**config.mk**
```make
export PLATFORM = asap7
export DESIGN_NAME = crc16_t_flat
export DESIGN_NICKNAME = d
export VERILOG_FILES = /design/src/rtl/usb_pkg.sv /design/src/rtl/crc16_t_if.sv /design/src/rtl/crc16_byte.sv /design/src/rtl/crc16_t.sv /design/src/flat_wrapper.sv
export SDC_FILE = /design/constraint.sdc
export NUM_CORES = 1
export LEC_CHECK = 0
export ABC_AREA = 1
export CORE_MARGIN = 1
export CORE_UTILIZATION = 38
export CORNER = TC
export CTS_BUF_LIST = BUFx16f_ASAP7_75t_R
export CTS_CLUSTER_SIZE = 14
export DETAILED_ROUTE_END_ITERATION = 12
export DONT_BUFFER_PORTS = 1
export HOLD_SLACK_MARGIN = 12.0
export PLACE_DENSITY = 0.62
export SYNTH_ARGS = -nofsm -noshare
export SYNTH_HDL_FRONTEND = slang
export SYNTH_HIERARCHICAL = 1
export SYNTH_MINIMUM_KEEP_SIZE = 0
export SYNTH_SLANG_ARGS = --single-unit
```
**constraint.sdc**
```tcl
# times in ps, capacitances in fF
create_clock -name clk -period 370 [get_ports clk]
set_input_delay 92.5 -clock clk [delete_from_list [all_inputs] [get_ports clk]]
set_output_delay 92.5 -clock clk [all_outputs]
set_load 0.5 [all_outputs]
```
**src/rtl/usb_pkg.sv**
```systemverilog
// usb_pkg: CRC16 constants and the transmit FSM state type shared by the CRC blocks.
package usb_pkg;
  localparam logic [15:0] crc_poly = 16'hA001;
  localparam logic [15:0] crc_init = 16'hFFFF;
  typedef enum logic [1:0] {IDLE, DATA, CRC_LO, CRC_HI} state_t;
endpackage

```
**src/rtl/crc16_t_if.sv**
```systemverilog
// crc16_t_if: upstream (tx_lt_*) and downstream (tx_lp_*) byte streams around the CRC appender.
interface crc16_t_if;
  logic       tx_lt_sop, tx_lt_eop, tx_lt_valid, tx_lt_ready, tx_lt_cancle;
  logic [7:0] tx_lt_data;
  logic       tx_lp_sop, tx_lp_eop, tx_lp_valid, tx_lp_ready, tx_lp_cancle;
  logic [7:0] tx_lp_data;
  modport slave (
    input  tx_lt_sop, tx_lt_eop, tx_lt_valid, tx_lt_data, tx_lt_cancle, tx_lp_ready,
    output tx_lt_ready, tx_lp_sop, tx_lp_eop, tx_lp_valid, tx_lp_data, tx_lp_cancle
  );
  modport master (
    output tx_lt_sop, tx_lt_eop, tx_lt_valid, tx_lt_data, tx_lt_cancle, tx_lp_ready,
    input  tx_lt_ready, tx_lp_sop, tx_lp_eop, tx_lp_valid, tx_lp_data, tx_lp_cancle
  );
endinterface

```
**src/rtl/crc16_byte.sv**
```systemverilog
// crc16_byte: next USB CRC16 register value after one byte, LSB first, reflected polynomial.
module crc16_byte
  import usb_pkg::*;
(
  input  logic [15:0] crc,
  input  logic [7:0]  data,
  output logic [15:0] crc_next
);
  always_comb begin
    crc_next = crc;
    for (int i = 0; i < 8; i++)
      crc_next = (crc_next >> 1) ^ ((crc_next[0] ^ data[i]) ? crc_poly : 16'h0000);
  end
endmodule

```
**src/rtl/crc16_t.sv**
```systemverilog
// crc16_t: forwards a packet downstream and appends the inverted CRC16 of its payload.
module crc16_t
  import usb_pkg::*;
(
  input  logic        clk,
  input  logic        rst_n,
  crc16_t_if.slave    bus,
  output logic        crc_busy
);
  state_t      state;
  logic [15:0] crc, crc_next;
  logic        hs, lp_valid, fwd;
  crc16_byte u_crc (.crc(crc), .data(bus.tx_lt_data), .crc_next(crc_next));
  assign fwd      = state == IDLE || state == DATA;
  assign hs       = bus.tx_lt_valid & bus.tx_lt_ready;
  assign crc_busy = state == CRC_LO || state == CRC_HI;
  // outputs are gated by rst_n so everything reads zero while reset is held
  always_comb begin
    bus.tx_lt_ready  = fwd ? bus.tx_lp_ready : 1'b0;
    lp_valid         = (!rst_n || bus.tx_lt_cancle) ? 1'b0 :
                       state == IDLE ? bus.tx_lt_valid & bus.tx_lt_sop :
                       state == DATA ? bus.tx_lt_valid : 1'b1;
    bus.tx_lp_valid  = lp_valid;
    bus.tx_lp_sop    = lp_valid & fwd & bus.tx_lt_sop;
    bus.tx_lp_eop    = lp_valid & (state == IDLE ? bus.tx_lt_eop : state == CRC_HI);
    bus.tx_lp_data   = !lp_valid ? 8'h00 :
                       state == CRC_LO ? ~crc[7:0] :
                       state == CRC_HI ? ~crc[15:8] : bus.tx_lt_data;
    bus.tx_lp_cancle = rst_n & bus.tx_lt_cancle;
  end
  always_ff @(posedge clk or negedge rst_n) begin
    if (!rst_n) begin
      state <= IDLE;
      crc   <= crc_init;
    end else if (bus.tx_lt_cancle) begin
      state <= IDLE;
      crc   <= crc_init;
    end else begin
      case (state)
        IDLE:
          if (hs && bus.tx_lt_sop && !bus.tx_lt_eop) begin
            state <= DATA;
            crc   <= crc_init;
          end
        DATA:
          if (hs && bus.tx_lt_sop) crc <= crc_init;
          else if (hs) begin
            crc <= crc_next;
            if (bus.tx_lt_eop) state <= CRC_LO;
          end else if (!bus.tx_lt_valid && bus.tx_lt_eop) state <= CRC_LO;
        CRC_LO: if (bus.tx_lp_ready) state <= CRC_HI;
        CRC_HI: if (bus.tx_lp_ready) state <= IDLE;
        default: state <= IDLE;
      endcase
    end
  end
endmodule

```
**src/flat_wrapper.sv**
```systemverilog
// flat-port wrapper written by rule: the top's interface ports become plain ports
module crc16_t_flat import usb_pkg::*;
  (clk, rst_n, crc_busy, bus_tx_lt_sop, bus_tx_lt_eop, bus_tx_lt_valid, bus_tx_lt_data, bus_tx_lt_cancle, bus_tx_lp_ready, bus_tx_lt_ready, bus_tx_lp_sop, bus_tx_lp_eop, bus_tx_lp_valid, bus_tx_lp_data, bus_tx_lp_cancle);
  crc16_t_if bus_i ();
  input  logic clk;
  input  logic rst_n;
  output logic crc_busy;
  input wire logic [$bits(bus_i.tx_lt_sop)-1:0] bus_tx_lt_sop;
  input wire logic [$bits(bus_i.tx_lt_eop)-1:0] bus_tx_lt_eop;
  input wire logic [$bits(bus_i.tx_lt_valid)-1:0] bus_tx_lt_valid;
  input wire logic [$bits(bus_i.tx_lt_data)-1:0] bus_tx_lt_data;
  input wire logic [$bits(bus_i.tx_lt_cancle)-1:0] bus_tx_lt_cancle;
  input wire logic [$bits(bus_i.tx_lp_ready)-1:0] bus_tx_lp_ready;
  output wire logic [$bits(bus_i.tx_lt_ready)-1:0] bus_tx_lt_ready;
  output wire logic [$bits(bus_i.tx_lp_sop)-1:0] bus_tx_lp_sop;
  output wire logic [$bits(bus_i.tx_lp_eop)-1:0] bus_tx_lp_eop;
  output wire logic [$bits(bus_i.tx_lp_valid)-1:0] bus_tx_lp_valid;
  output wire logic [$bits(bus_i.tx_lp_data)-1:0] bus_tx_lp_data;
  output wire logic [$bits(bus_i.tx_lp_cancle)-1:0] bus_tx_lp_cancle;
  assign bus_i.tx_lt_sop = bus_tx_lt_sop;
  assign bus_i.tx_lt_eop = bus_tx_lt_eop;
  assign bus_i.tx_lt_valid = bus_tx_lt_valid;
  assign bus_i.tx_lt_data = bus_tx_lt_data;
  assign bus_i.tx_lt_cancle = bus_tx_lt_cancle;
  assign bus_i.tx_lp_ready = bus_tx_lp_ready;
  assign bus_tx_lt_ready = bus_i.tx_lt_ready;
  assign bus_tx_lp_sop = bus_i.tx_lp_sop;
  assign bus_tx_lp_eop = bus_i.tx_lp_eop;
  assign bus_tx_lp_valid = bus_i.tx_lp_valid;
  assign bus_tx_lp_data = bus_i.tx_lp_data;
  assign bus_tx_lp_cancle = bus_i.tx_lp_cancle;
  crc16_t u_core (.clk(clk), .rst_n(rst_n), .bus(bus_i), .crc_busy(crc_busy));
endmodule
```
# --- Word level (Yosys, flattened, before mapping) ---
# Index checks and enable logic that the tools add are counted.
word_totals:
  reg_bits: 18
  latchBits: 0
  ramBits: 0
  romBits: 0
  input_bits: 15
  out_inout_bits: 14
  mem_count: 0
classes:
  n_addsub: 0
  n_mul: 0
  n_div: 0
  n_lt_le_gt_ge: 0
  eq_ne: 10
  shifts: 0
  mux: 30
  bitwise: 24
  n_reduce_logical: 13
ops:
  columns: ["cell", "count"]
  rows:
  - ["16-bit two-way mux", 12]
  - ["15-bit by 16-bit XOR with 16-bit output", 8]
  - ["16-bit one-hot mux with 2 select lines", 1]
  - ["8-bit two-way mux", 3]
  - ["2-bit two-way mux", 8]
  - ["8-bit NOT", 2]
  - ["3-bit inequality test (second input constant)", 4]
  - ["4-bit by 3-bit inequality test with 1-bit output (second input constant)", 2]
  - ["2-bit one-hot mux with 4 select lines", 1]
  - ["1-bit XOR", 8]
  - ["1-bit AND", 6]
  - ["6-bit AND reduction", 1]
  - ["1-bit two-way mux", 5]
  - ["2-bit == test (second input constant)", 2]
  - ["4-bit inequality test (second input constant)", 1]
  - ["1-bit logical AND", 3]
  - ["1-bit logical NOT", 3]
  - ["1-bit logical OR", 3]
  - ["3-bit AND reduction", 1]
  - ["3-bit nonzero test", 1]
  - ["2-bit by 1-bit == test with 1-bit output (second input constant)", 1]
  - ["2-bit logical NOT", 1]

# --- Logic depth before layout (Yosys ltp) ---
# Gate-level depths: netlist (run 1).
logic_depth:
  depth_word: 28
  mapped_depth: 10

# --- Modules after synthesis ---
# The synthesis (run 1) kept the hierarchy.
by_module_without_submodules:
  columns: ["module", "instances", "cells_each", "area_per_inst_um2"]
  rows:
  - ["crc16_t", 1, 169, 21.360]
  - ["crc16_byte", 1, 43, 5.890]

# --- Worst setup path before layout (run 1) ---
# Ideal clock, no wire load.
synth_timing:
  path_type: "input-to-reg"
  startpoint: "input bus_tx_lt_data[1]"
  endpoint: "register u_core.crc[0]"
  setup_time_ps: 26.5
  t_arrival_ps: 292.5
  t_required_ps: 343.5
  path_slack_ps: 51.0
  cell_stages: 9
  n_path_buf: 0
  cell_sequence: "XOR2x1 XOR2x2 XOR2x1 NOR2x1 OAI21x1 AOI21x1 NOR2x2 NOR2x1 OAI21x1"
synth_via:
  elab_chain_len: 25
synth_rtl:
  columns: ["element", "line_no", "source"]
  rows:
  - ["from (decl)", "flat_wrapper.sv:11", "input wire logic [$bits(bus_i.tx_lt_data)-1:0] bus_tx_lt_data;"]
  - ["1-bit XOR", "crc16_byte.sv:12", "crc_next = (crc_next >> 1) ^ ((crc_next[0] ^ data[i]) ? crc_poly : 16'h0000);"]
  - ["16-bit two-way mux", "crc16_byte.sv:12", null]
  - ["15-bit by 16-bit XOR with 16-bit output", "crc16_byte.sv:12", null]
  - ["1-bit XOR", "crc16_byte.sv:12", null]
  - ["16-bit two-way mux", "crc16_byte.sv:12", null]
  - ["15-bit by 16-bit XOR with 16-bit output", "crc16_byte.sv:12", null]
  - ["1-bit XOR", "crc16_byte.sv:12", null]
  - ["16-bit two-way mux", "crc16_byte.sv:12", null]
  - ["[... 10 more ...]", null, null]
  - ["1-bit XOR", "crc16_byte.sv:12", null]
  - ["16-bit two-way mux", "crc16_byte.sv:12", null]
  - ["15-bit by 16-bit XOR with 16-bit output", "crc16_byte.sv:12", null]
  - ["named net u_core.crc_next[0]", "crc16_t.sv:11", "logic [15:0] crc, crc_next;"]
  - ["16-bit two-way mux", "crc16_t.sv:47", "else if (hs) begin"]
  - ["16-bit two-way mux", "crc16_t.sv:46", "if (hs && bus.tx_lt_sop) crc <= crc_init;"]
  - ["16-bit one-hot mux with 2 select lines", "crc16_t.sv:39", "case (state)"]
  - ["16-bit two-way mux", "crc16_t.sv:35", "end else if (bus.tx_lt_cancle) begin"]
  - ["to (signal assigned)", "crc16_t.sv:37", "crc <= crc_init;"]
  - ["to (signal assigned)", "crc16_t.sv:46", null]
  - ["to (signal assigned)", "crc16_t.sv:48", "crc <= crc_next;"]
  - ["to (decl)", "crc16_t.sv:11", null]
# The timed path passes the listed nets, and every way through them passes these cells. The select of a mux whose other input is x is not followed.
# A chain may end at the register's enable or synchronous reset.

# --- Worst setup path after layout (run 1) ---
layout_timing:
  startpoint: "register u_core.state[0]"
  endpoint: "output bus_tx_lp_data[4]"
layout_via:
  elab_chain_len: 5
  elab_cells_between_ends: 10
layout_rtl:
  columns: ["element", "line_no", "source"]
  rows:
  - ["from (decl)", "crc16_t.sv:10", "state_t state;"]
  - ["from (signal assigned)", "crc16_t.sv:33", "state <= IDLE;"]
  - ["from (signal assigned)", "crc16_t.sv:36", "state <= IDLE;"]
  - ["from (signal assigned)", "crc16_t.sv:42", "state <= DATA;"]
  - ["2-bit by 1-bit == test with 1-bit output", "crc16_t.sv:22", "state == DATA ? bus.tx_lt_valid : 1'b1;"]
  - ["1-bit two-way mux", "crc16_t.sv:22", null]
  - ["1-bit two-way mux", "crc16_t.sv:21", "state == IDLE ? bus.tx_lt_valid & bus.tx_lt_sop :"]
  - ["1-bit two-way mux", "crc16_t.sv:20", "lp_valid = (!rst_n || bus.tx_lt_cancle) ? 1'b0 :"]
  - ["8-bit two-way mux *", "crc16_t.sv:26", "bus.tx_lp_data = !lp_valid ? 8'h00 :"]
  - ["to (decl)", "flat_wrapper.sv:18", "output wire logic [$bits(bus_i.tx_lp_data)-1:0] bus_tx_lp_data;"]
# Every way passes the cells marked *; elsewhere a longest branch is shown, timed or not.

==> key figures, run 1 <==
GRT
  – First-pass GRT wire length: 796 um
  – GRT Util Overall: 5.80%
  – Largest net degree at the start of global routing: 21
  – Vias in the first global route: 1622
  – Overflow after GRT: 0

Routing
  – Post-Route WL: 492 um
  – M4 routed WL: 31 um
  – WL per Instance: 1.70 um
  – Via density: 5.94
  – DR pass1 iterations: 2
  – DR iter-0 viols: 20
  – WL M3: 245 um
  – Detailed-route via count: 1718
  – Residual DRC: 0
  – Wl on M2: 190 um
  – Routed Antenna Nets: 0

CTS
  – TritonCTS Buffers: 3
  – Hold Buf Count CTS: 0
  – H-tree depth: 1
  – CTS tree: built
  – Later-pin clock latency in the skew report: 36 ps
  – CTS Root Buffer Type: BUFx16f
  – Clock transition at path regs: 10 ps
  – Clock sink count: 18
  – Clock Path Buffers: 2

Die
  – Die area: 110 um^2
  – Die X: 10.5 um
  – Core ar.: 70.5 um^2
  – IO Pins: 29
  – Core Rows: 31
  – Chip height: 10.5 um
  – Initial Utilization: 38.6%

Worst hold path
  – Hold Crit Class: in -> async

Run
  – Total of max-cap violations: 0

Pwr
  – NetSw: 337 uW
  – Pwr/cell area: 22900 nW/um^2
  – Combinational Power Share: 71.7%
  – Sequential power share: 16.5%
  – Sw Ratio: 49.2%
  – Int Pwr: 348 uW
  – Max VDD drop: 5.29 mV
  – Clock power share: 11.8%
  – Leakage: 20.6 nW

Timing
  – Max-slew violation count: 0
  – Clock skew: 1.46 ps
  – Max-Slew Margin vs Limit: 63.3%
  – Final setup viols: 0
  – Max Clock Freq: 2880 MHz
  – RSZ-0062 raised after global routing: no
  – TNS Setup: 0 ps
  – Worst slew pin tran: 117 ps
  – Min Tclk post-route: 348 ps
  – Period utilization: 94.0%
  – Min Hold Slack: 29.5 ps
  – Fin. Hold Viols: 0

Setup path
  – Crit start category: register
  – CP max-delay cell: DFFASRHQNx1
  – Worst Path Max Fanout: 8
  – CP required: 278 ps
  – Flop-to-flop setup slack: 56 ps
  – Crit-path cells: INVx2 > NOR2x1 > AOI22x1 > AND3x1
  – Worst Setup End Kind: output port
  – Critical path class: reg -> out
  – Worst Path Arrival: 255 ps
  – CP max stage delay: 78 ps

Synthesis
  – Cells after Synth: 212
  – Mapped Area: 27.3 um^2
  – Post-synth top area share: 25.0%
  – Register area share after synthesis: 25.0%
  – Area leader, netlist: DFFASRHQNx1
  – Asr flop ratio synth: 100%
  – Synthesized area per cell: 0.129 um^2
  – Synth Warn #: 34
  – Synth area leaders: DFFASRHQNx1, OAI21x1, XOR2x2, NOR2x1, INVx1
  – Ys flop type: DFFASRHQNx1
  – Count leader, synth: OAI21x1
  – Flops & latches, synth: 18
  – Distinct cells, synth: 30
  – Post-synth top cells: OAI21x1, INVx1, NOR2x1, DFFASRHQNx1, NAND2x1

Status
  – Status: completed

Cells and area
  – Nets: 243
  – Area Growth Syn to Fin: 9.84%
  – Antenna fix cells: 0
  – Fraction of layout cells with a size suffix above 1: 21.1%

Placement
  – Placed wire-length estimate: 367 um
  – PortBufs: 0
  – Gpl congestion: 0.528
worst max-delay path, delay by kind of cell, from the launching register on:
| family | cells | cell delay, ps |
|---|---|---|
| flops | 1 | 78 |
| buf+inv | 1 | 30 |
| compound gates | 1 | 30 |
| simple gates | 2 | 80 |
layer usage:
layer / part of all wire (%) / GRT usage (%)
M7: 0 / 0
M6: 0 / 0
M5: 5.1 / 2.07
M4: 6.3 / 2.02
M3: 50 / 11.9
M2: 39 / 12.2
what timing repair did:
item,4_1_cts,5_1_grt
setup buffers,2,0
resized for setup,0,0
setup endpoints to repair,8,0
worst paths after layout:
path,end,cells past startpoint,from
max in group asynchronous,u_core/crc[3],0,rst_n
max,bus_tx_lp_data[4],4,u_core/state[0]
min reg2reg,u_core/crc[9],3,u_core/crc[9]
min in group clk,u_core/state[1],2,bus_tx_lt_cancle
max reg2reg,u_core/crc[0],10,u_core/crc[1]
min,u_core/crc[9],0,rst_n
registers in the layout, indices dropped and copies added, names as in the netlist:
signal        cells
u_core/crc       16
u_core/state      2
cells in the final DEF (no fill, tap or decap), types with 4 or more instances in the layout:
| cell type | count |
|---|---|
| XOR2x2 | 13 |
| NAND2x1 | 15 |
| INVx2 | 4 |
| BUFx3 | 6 |
| AND2x2 | 4 |
| XOR2x1 | 5 |
| DFFASRHQNx1 | 18 |
| AND3x1 | 11 |
| OAI21x1 | 38 |
| INVx1 | 31 |
| NAND2x2 | 4 |
| NOR2x1 | 22 |
| AOI22x1 | 8 |
| TIEHIx1 | 18 |
power by group through the flow:
stage          Clock, mW  Combinational, mW  Sequential [mW]
6_report          0.0808              0.491            0.113
4_1_cts           0.0819              0.493            0.113
2_1_floorplan          0              0.482            0.111
3_3_place_gp           0              0.483            0.116
5_1_grt           0.0842              0.514            0.114
3_5_place_dp           0              0.485            0.117
final cells by class:
cell class	instances	area (um^2)
multi-input cells	143	17.0
inverters	37	1.79
fillers	383	40.6
well taps	62	1.81
clock inverters	1	0.0583
clock buffers	3	0.962
flip-flops and latches	18	6.82
repair buffers	7	0.671
tie cells	18	0.787
stage by stage:
step / cell area (um^2) / power [mW] / cells / worst slack, ps / utilization [%]
floorplan: 28.0 / 0.593 / 229 / 51.0 / -
global placement: 28.7 / 0.600 / 283 / 40.1 / 40.8
detailed placement: 28.7 / 0.602 / 283 / 39.0 / 40.8
CTS: 29.9 / 0.688 / 289 / 20.1 / 42.5
global route: 29.9 / 0.713 / 289 / 12.5 / 42.5
finish: 29.9 / 0.684 / 289 / 22.3 / 42.5
cells by family after synthesis:
logic type / count (synthesis) / share of synthesized area, %
xor+xnor: 22 / 13.3
compound gates: 53 / 23.3
buf+inv: 50 / 12.3
simple gates: 68 / 25.9
flops: 18 / 25.0
other cells: 1 / 0.161
Power figures use the tool's default switching activity.
==> run 2: changes to the inputs <==
--- a/config.mk
+++ b/config.mk
@@ -7,14 +7,14 @@
 export LEC_CHECK = 0
 export ABC_AREA = 1
 export CORE_MARGIN = 1
-export CORE_UTILIZATION = 38
+export CORE_UTILIZATION = 60
 export CORNER = TC
 export CTS_BUF_LIST = BUFx16f_ASAP7_75t_R
 export CTS_CLUSTER_SIZE = 14
 export DETAILED_ROUTE_END_ITERATION = 12
 export DONT_BUFFER_PORTS = 1
 export HOLD_SLACK_MARGIN = 12.0
-export PLACE_DENSITY = 0.62
+export PLACE_DENSITY = 0.85
 export SYNTH_ARGS = -nofsm -noshare
 export SYNTH_HDL_FRONTEND = slang
 export SYNTH_HIERARCHICAL = 1
==> run 2 against run 1 <==
Die area fell by 30%. Worst setup slack got worse by 2.9 ps. Clock power rose by 0.6%. Core utilization rose by 25 points. Sequential power barely moved. Final area fell by 1.9%. Fmax fell by 0.82%. Sequential share of layout area rose by 0.45 points. Total power barely moved. Via count rose by 2.4%. Clock skew rose by 0.17 ps. Routed wire length fell by 4.5%. Critical path type unchanged. Largest cell class unchanged.
==> key figures, run 2 (synthesized netlist as in run 1, its figures left out) <==
Pwr
  – Sequential power share: 16.5% (about the same)
  – Int Pwr: 346 uW (was 348 uW)
  – Max VDD drop: 5.28 mV (was 5.29 mV)
  – Sw Ratio: 49.4% (was 49.2%)
  – Combinational Power Share: 71.6% (was 71.7%)
  – NetSw: 338 uW (was 337 uW)
  – Pwr/cell area: 23300 nW/um^2 (was 22900 nW/um^2)
  – Leakage: 20.3 nW (was 20.6 nW)
  – Clock power share: 11.9% (was 11.8%)
  – Overall power: 684 uW (about the same)

Cells and area
  – Fin util: 67.6% (was 42.5%)
  – Antenna fix cells: 0 (unchanged)
  – Number of flip-flops in the largest register: 16 (unchanged)
  – Commonest non-fill, non-tap cell in the layout: OAI21x1 (unchanged)
  – Largest Register: u_core/crc (unchanged)
  – Most frequent cells in the layout: OAI21x1, INVx1, NOR2x1 (unchanged)
  – Non-Filler Instances: 273 (was 289)
  – Final instance area: 29.3 um^2 (was 29.9 um^2)
  – Total of fill cells in the finished design: 236 (was 383)
  – Nets: 241 (was 243)
  – Biggest regs: u_core/crc (16), u_core/state (2) (unchanged)
  – Fraction of layout cells with a size suffix above 1: 20.4% (was 21.1%)
  – Area Growth Syn to Fin: 7.70% (was 9.84%)

Timing
  – Max Clock Freq: 2850 MHz (was 2880 MHz)
  – Max-slew violation count: 0 (unchanged)
  – Fin. Hold Viols: 0 (unchanged)
  – TNS Setup: 0 ps (unchanged)
  – Min Hold Slack: 28.9 ps (was 29.5 ps)
  – Worst setup margin: 19.4 ps (was 22.3 ps)
  – Period utilization: 94.8% (was 94.0%)
  – Max-Slew Margin vs Limit: 65.0% (was 63.3%)
  – Clock skew: 1.63 ps (was 1.46 ps)
  – Min Tclk post-route: 351 ps (was 348 ps)
  – RSZ-0062 raised after global routing: no (unchanged)
  – Final setup viols: 0 (unchanged)
  – Worst slew pin tran: 112 ps (was 117 ps)

Routing
  – Post-Route WL: 470 um (was 492 um)
  – Residual DRC: 0 (unchanged)
  – DR iter-0 viols: 23 (was 20)
  – Detailed-route via count: 1760 (was 1718)
  – WL per Instance: 1.72 um (was 1.70 um)
  – DR pass1 iterations: 2 (unchanged)
  – Routed Antenna Nets: 0 (unchanged)
  – Via density: 6.45 (was 5.94)

Setup path
  – Top delay family on crit path: flip-flops (was simple AND/OR/NAND/NOR gates)
  – Worst Setup End Kind: output port (unchanged)
  – Worst Path Max Fanout: 10 (was 8)
  – Crit start category: register (unchanged)
  – Crit-path cells: BUFx6f > NOR2x1 > AO21x1 > AND2x2 (was INVx2 > NOR2x1 > AOI22x1 > AND3x1)
  – CP max stage delay: 81 ps (was 78 ps)
  – Critical path class: reg -> out (unchanged)
  – Worst Path Arrival: 258 ps (was 255 ps)
  – CP max-delay cell: DFFASRHQNx1 (unchanged)
  – Critical path buffers and inverters: 1 (unchanged)
  – CP required: 278 ps (about the same)

Run
  – Total of max-cap violations: 0 (unchanged)

CTS
  – Later-pin clock latency in the skew report: 36 ps (about the same)
  – Resized Gates After CTS: 0 (unchanged)
  – Hold Buf Count CTS: 0 (unchanged)
  – Clock Path Buffers: 2 (unchanged)
  – Clock transition at path regs: 10 ps (about the same)
  – TritonCTS Buffers: 3 (unchanged)
  – CTS Root Buffer Type: BUFx16f (unchanged)
  – Post-CTS setup buffers: 0 (was 2)
  – CTS tree: built (unchanged)
  – Clock sink count: 18 (unchanged)
  – H-tree depth: 1 (unchanged)

Placement
  – Placed wire-length estimate: 351 um (was 367 um)
  – DP Cell Count: 268 (was 283)
  – Gpl congestion: 0.491 (was 0.528)
  – PortBufs: 0 (unchanged)
  – DP Area: 28.2 um^2 (was 28.7 um^2)
  – Dpl ws: 40.0 ps (was 39.0 ps)

Die
  – Core Rows: 24 (was 31)
  – Chip height: 8.74 um (was 10.5 um)
  – Die X: 8.74 um (was 10.5 um)
  – Initial Utilization: 62.8% (was 38.6%)
  – IO Pins: 29 (unchanged)
  – Die area: 76.4 um^2 (was 110 um^2)
  – Core ar.: 43.4 um^2 (was 70.5 um^2)

GRT
  – Largest net degree at the start of global routing: 21 (unchanged)
  – GRT Util Overall: 7.87% (was 5.80%)
  – Vias in the first global route: 1628 (was 1622)
  – First-pass GRT wire length: 768 um (was 796 um)
  – Overflow after GRT: 0 (unchanged)

Status
  – Status: completed (unchanged)

Worst hold path
  – Hold Crit Class: in -> async (unchanged)
run 2: area by class of cell:
class | instances | area, um^2 | share of cell area [%]
tap | 48 | 1.40 | 4.77
clock inverter | 1 | 0.0583 | 0.199
clock buffer | 3 | 0.962 | 3.28
multi-input combinational | 143 | 17.0 | 58.0
timing repair buffer | 5 | 0.496 | 1.69
inverter | 37 | 1.79 | 6.11
sequential | 18 | 6.82 | 23.2
tie | 18 | 0.787 | 2.68
run 2: path summary, 6_finish.rpt:
kind | start | end | slack, ps | cells after the start
min in group clk | bus_tx_lt_cancle | u_core/state[1] | 67 | 2
worst max register to register | u_core/crc[1] | u_core/crc[0] | 54 | 10
max in group asynchronous | rst_n | u_core/crc[3] | 318 | 0
worst min register to register | u_core/crc[7] | u_core/crc[7] | 72 | 3
worst min-delay path | rst_n | u_core/crc[6] | 29 | 0
worst max-delay path | u_core/state[1] | bus_tx_lp_eop | 19 | 4
run 2: layer usage:
layer / up-vias / GRT usage, % / routed length (um)
M5: 0 / 3.31 / 29
M3: 118 / 16.1 / 240
M6: 0 / 0 / 0
M1: 660 / - / -
M2: 951 / 16.9 / 148
M4: 31 / 2.09 / 51
M7: - / 0 / 0
run 2: power groups by stage:
stage | clock (mW) | combinational (mW) | sequential [mW]
2_1_floorplan | 0 | 0.482 | 0.111
3_3_place_gp | 0 | 0.480 | 0.115
3_5_place_dp | 0 | 0.487 | 0.115
4_1_cts | 0.0814 | 0.488 | 0.114
5_1_grt | 0.0834 | 0.512 | 0.114
6_report | 0.0813 | 0.490 | 0.113
==> run 3: changes to the inputs <==
--- a/config.mk
+++ b/config.mk
@@ -5,7 +5,6 @@
 export SDC_FILE = /design/constraint.sdc
 export NUM_CORES = 1
 export LEC_CHECK = 0
-export ABC_AREA = 1
 export CORE_MARGIN = 1
 export CORE_UTILIZATION = 60
 export CORNER = TC
@@ -14,6 +13,7 @@
 export DETAILED_ROUTE_END_ITERATION = 12
 export DONT_BUFFER_PORTS = 1
 export HOLD_SLACK_MARGIN = 12.0
+export MAX_ROUTING_LAYER = M5
 export PLACE_DENSITY = 0.85
 export SYNTH_ARGS = -nofsm -noshare
 export SYNTH_HDL_FRONTEND = slang
==> run 3 against run 2 <==
Sequential power decreased by 31%. Synthesized cell count decreased by 20%. First-iteration DRC count increased by 35%. Critical path depth increased by 2. Core utilization increased by 0.75 points. Count of clock-buffer cells in the layout unchanged. Critical endpoint is now bus_tx_lp_data[0]. Worst setup slack improved by 9.2 ps.
==> key figures, run 3 <==
Status
  – Status: completed (unchanged)

Pwr
  – Clock power share: 24.6% (was 11.9%)
  – Overall power: 333 uW (was 684 uW)
  – Combinational Power Share: 52.0% (was 71.6%)
  – NetSw: 115 uW (was 338 uW)
  – Sw Ratio: 34.6% (was 49.4%)
  – Leakage: 20.3 nW (about the same)
  – Max VDD drop: 5.13 mV (was 5.28 mV)
  – Pwr/cell area: 13700 nW/um^2 (was 23300 nW/um^2)
  – Int Pwr: 218 uW (was 346 uW)
  – Sequential power share: 23.4% (was 16.5%)

Setup path
  – Flop-to-flop setup slack: 63 ps (was 54 ps)
  – Worst Setup End Kind: output port (unchanged)
  – Reg2Reg Launch Point: u_core/crc[1] (unchanged)
  – Crit start category: register (unchanged)
  – Worst Path Max Fanout: 13 (was 10)
  – Path depth of the worst reg2reg path: 8 (was 10)
  – Critical path class: reg -> out (unchanged)
  – CP required: 278 ps (about the same)
  – Reg-to-reg endpoint: u_core/crc[0] (unchanged)
  – Worst Path Arrival: 249 ps (was 258 ps)

CTS
  – Hold Buf Count CTS: 0 (unchanged)
  – Clock Path Buffers: 2 (unchanged)
  – Later-pin clock latency in the skew report: 36 ps (about the same)
  – Clock sink count: 18 (unchanged)
  – Post-CTS setup buffers: 0 (unchanged)
  – CTS tree: built (unchanged)
  – H-tree depth: 1 (unchanged)
  – CTS Root Buffer Type: BUFx16f (unchanged)
  – TritonCTS Buffers: 3 (unchanged)
  – Clock transition at path regs: 10 ps (about the same)
  – Resized Gates After CTS: 0 (unchanged)

Synthesis
  – Synthesized area per cell: 0.129 um^2 (about the same)
  – Synth Warn #: 34 (unchanged)
  – Flops & latches, synth: 18 (unchanged)
  – Synth area leaders: DFFASRHQNx1, OA21x2, OR3x1, AND2x2, XNOR2x1 (was DFFASRHQNx1, OAI21x1, XOR2x2, NOR2x1, INVx1)
  – Cells after Synth: 170 (was 212)
  – Asr flop ratio synth: 100% (unchanged)
  – Register area share after synthesis: 31.2% (was 25.0%)
  – Distinct cells, synth: 28 (was 30)
  – Post-synth top cells: OA21x2, DFFASRHQNx1, INVx1, OR3x1, AND2x2 (was OAI21x1, INVx1, NOR2x1, DFFASRHQNx1, NAND2x1)
  – Ys flop type: DFFASRHQNx1 (unchanged)
  – Post-synth top area share: 31.2% (was 25.0%)
  – Count leader, synth: OA21x2 (was OAI21x1)
  – Mapped Area: 21.9 um^2 (was 27.3 um^2)
  – Area leader, netlist: DFFASRHQNx1 (unchanged)

Cells and area
  – Nets: 199 (was 241)
  – Fin util: 68.4% (was 67.6%)
  – Total of fill cells in the finished design: 181 (was 236)
  – Biggest regs: u_core/crc (16), u_core/state (2) (unchanged)
  – Antenna fix cells: 0 (unchanged)
  – Most frequent cells in the layout: OA21x2, INVx1, OR3x1, DFFASRHQNx1, TIEHIx1 (was OAI21x1, INVx1, NOR2x1)
  – Number of flip-flops in the largest register: 16 (unchanged)
  – Area Growth Syn to Fin: 11.3% (was 7.70%)
  – Largest Register: u_core/crc (unchanged)
  – Final instance area: 24.3 um^2 (was 29.3 um^2)
  – Non-Filler Instances: 227 (was 273)
  – Commonest non-fill, non-tap cell in the layout: OA21x2 (was OAI21x1)
  – Fraction of layout cells with a size suffix above 1: 42.6% (was 20.4%)

Routing
  – Routed Antenna Nets: 0 (unchanged)
  – Via density: 6.84 (was 6.45)
  – WL per Instance: 1.90 um (was 1.72 um)
  – Residual DRC: 0 (unchanged)
  – DR iter-0 viols: 31 (was 23)
  – Detailed-route via count: 1552 (was 1760)
  – DR pass1 iterations: 4 (was 2)
  – Wl on M2: 151 um (was 148 um)
  – WL M3: 208 um (was 240 um)
  – Post-Route WL: 432 um (was 470 um)
  – M4 routed WL: 56 um (was 51 um)

Die
  – Core ar.: 35.6 um^2 (was 43.4 um^2)
  – Die X: 8.04 um (was 8.74 um)
  – Die area: 64.6 um^2 (was 76.4 um^2)
  – Core Rows: 22 (was 24)
  – Initial Utilization: 61.5% (was 62.8%)
  – IO Pins: 29 (unchanged)
  – Chip height: 8.04 um (was 8.74 um)

Timing
  – RSZ-0062 raised after global routing: no (unchanged)
  – Fin. Hold Viols: 0 (unchanged)
  – Min Hold Slack: 31.0 ps (was 28.9 ps)
  – TNS Setup: 0 ps (unchanged)
  – Worst setup margin: 28.6 ps (was 19.4 ps)
  – Worst slew pin tran: 115 ps (was 112 ps)
  – Clock skew: 1.43 ps (was 1.63 ps)
  – Min Tclk post-route: 341 ps (was 351 ps)
  – Max-slew violation count: 0 (unchanged)
  – Max Clock Freq: 2930 MHz (was 2850 MHz)
  – Max-Slew Margin vs Limit: 64.1% (was 65.0%)
  – Final setup viols: 0 (unchanged)
  – Period utilization: 92.3% (was 94.8%)

GRT
  – Vias in the first global route: 1416 (was 1628)
  – First-pass GRT wire length: 710 um (was 768 um)
  – Largest net degree at the start of global routing: 22 (was 21)
  – Overflow after GRT: 0 (unchanged)
  – GRT Util Overall: 11.1% (was 7.87%)

Worst hold path
  – Hold Crit Class: in -> async (unchanged)

Placement
  – Placed wire-length estimate: 310 um (was 351 um)
  – DP Cell Count: 221 (was 268)
  – PortBufs: 0 (unchanged)
  – Dpl ws: 46.2 ps (was 40.0 ps)
  – Gpl congestion: 0.552 (was 0.491)
  – DP Area: 23.2 um^2 (was 28.2 um^2)

Run
  – Total of max-cap violations: 0 (unchanged)
run 3: logic make-up (layout without fill, tap and decap cells):
logic type,after synthesis,in the layout,share of synthesized area [%]
XOR/XNOR,23,23,17.5
other,1,18,0.200
flip-flops,18,18,31.2
AO/OA/AOI/OAI,45,45,22.1
AND/OR/NAND/NOR,48,48,19.4
buffers and inverters,35,31,9.66
run 3: worst max-delay path, stage by stage, from the launching register on:
cell and delay, ps:
DFFASRHQNx1 63, BUFx3 26, INVx4 6, BUFx3 27, AO21x1 28, OR2x2 24, OA211x2 37
run 3: layout make-up:
| class | count | area (um^2) | share of cell area (%) |
|---|---|---|---|
| Inverter | 21 | 1.01 | 4.13 |
| Tap cell | 44 | 1.28 | 5.27 |
| Clock inverter | 1 | 0.0583 | 0.240 |
| Sequential cell | 18 | 6.82 | 28.0 |
| Tie cell | 18 | 0.787 | 3.23 |
| Clock buffer | 3 | 0.962 | 3.95 |
| Timing Repair Buffer | 6 | 0.525 | 2.16 |
| Multi-Input combinational cell | 116 | 12.9 | 53.0 |
run 3: metal layers:
metal / global-route usage, % / up-vias / share of wire, %
M1: - / 553 / -
M5: 2.64 / 0 / 3.5
M7: - / - / 0
M6: - / 0 / 0
M4: 3.40 / 15 / 13
M3: 16.5 / 132 / 48
M2: 19.4 / 852 / 35
run 3: power by group through the flow:
| stage | clock network [mW] | registers, mW | logic, mW |
|---|---|---|---|
| 3_5_place_dp | 0 | 0.0837 | 0.162 |
| 3_3_place_gp | 0 | 0.0833 | 0.160 |
| 6_report | 0.0819 | 0.0778 | 0.173 |
| 5_1_grt | 0.0828 | 0.0784 | 0.181 |
| 4_1_cts | 0.0813 | 0.0828 | 0.164 |
| 2_1_floorplan | 0 | 0.0806 | 0.155 |
run 3: worst max-delay path by stage:
stage                         start                end  slack [ps]
floorplan           u_core/state[0]  bus_tx_lp_data[1]          65
detailed placement  u_core/state[0]  bus_tx_lp_data[0]          46
global route        u_core/state[0]  bus_tx_lp_data[0]          21
CTS                 u_core/state[0]  bus_tx_lp_data[0]           2
finish              u_core/state[0]  bus_tx_lp_data[0]          29
global placement    u_core/state[0]  bus_tx_lp_data[0]          52
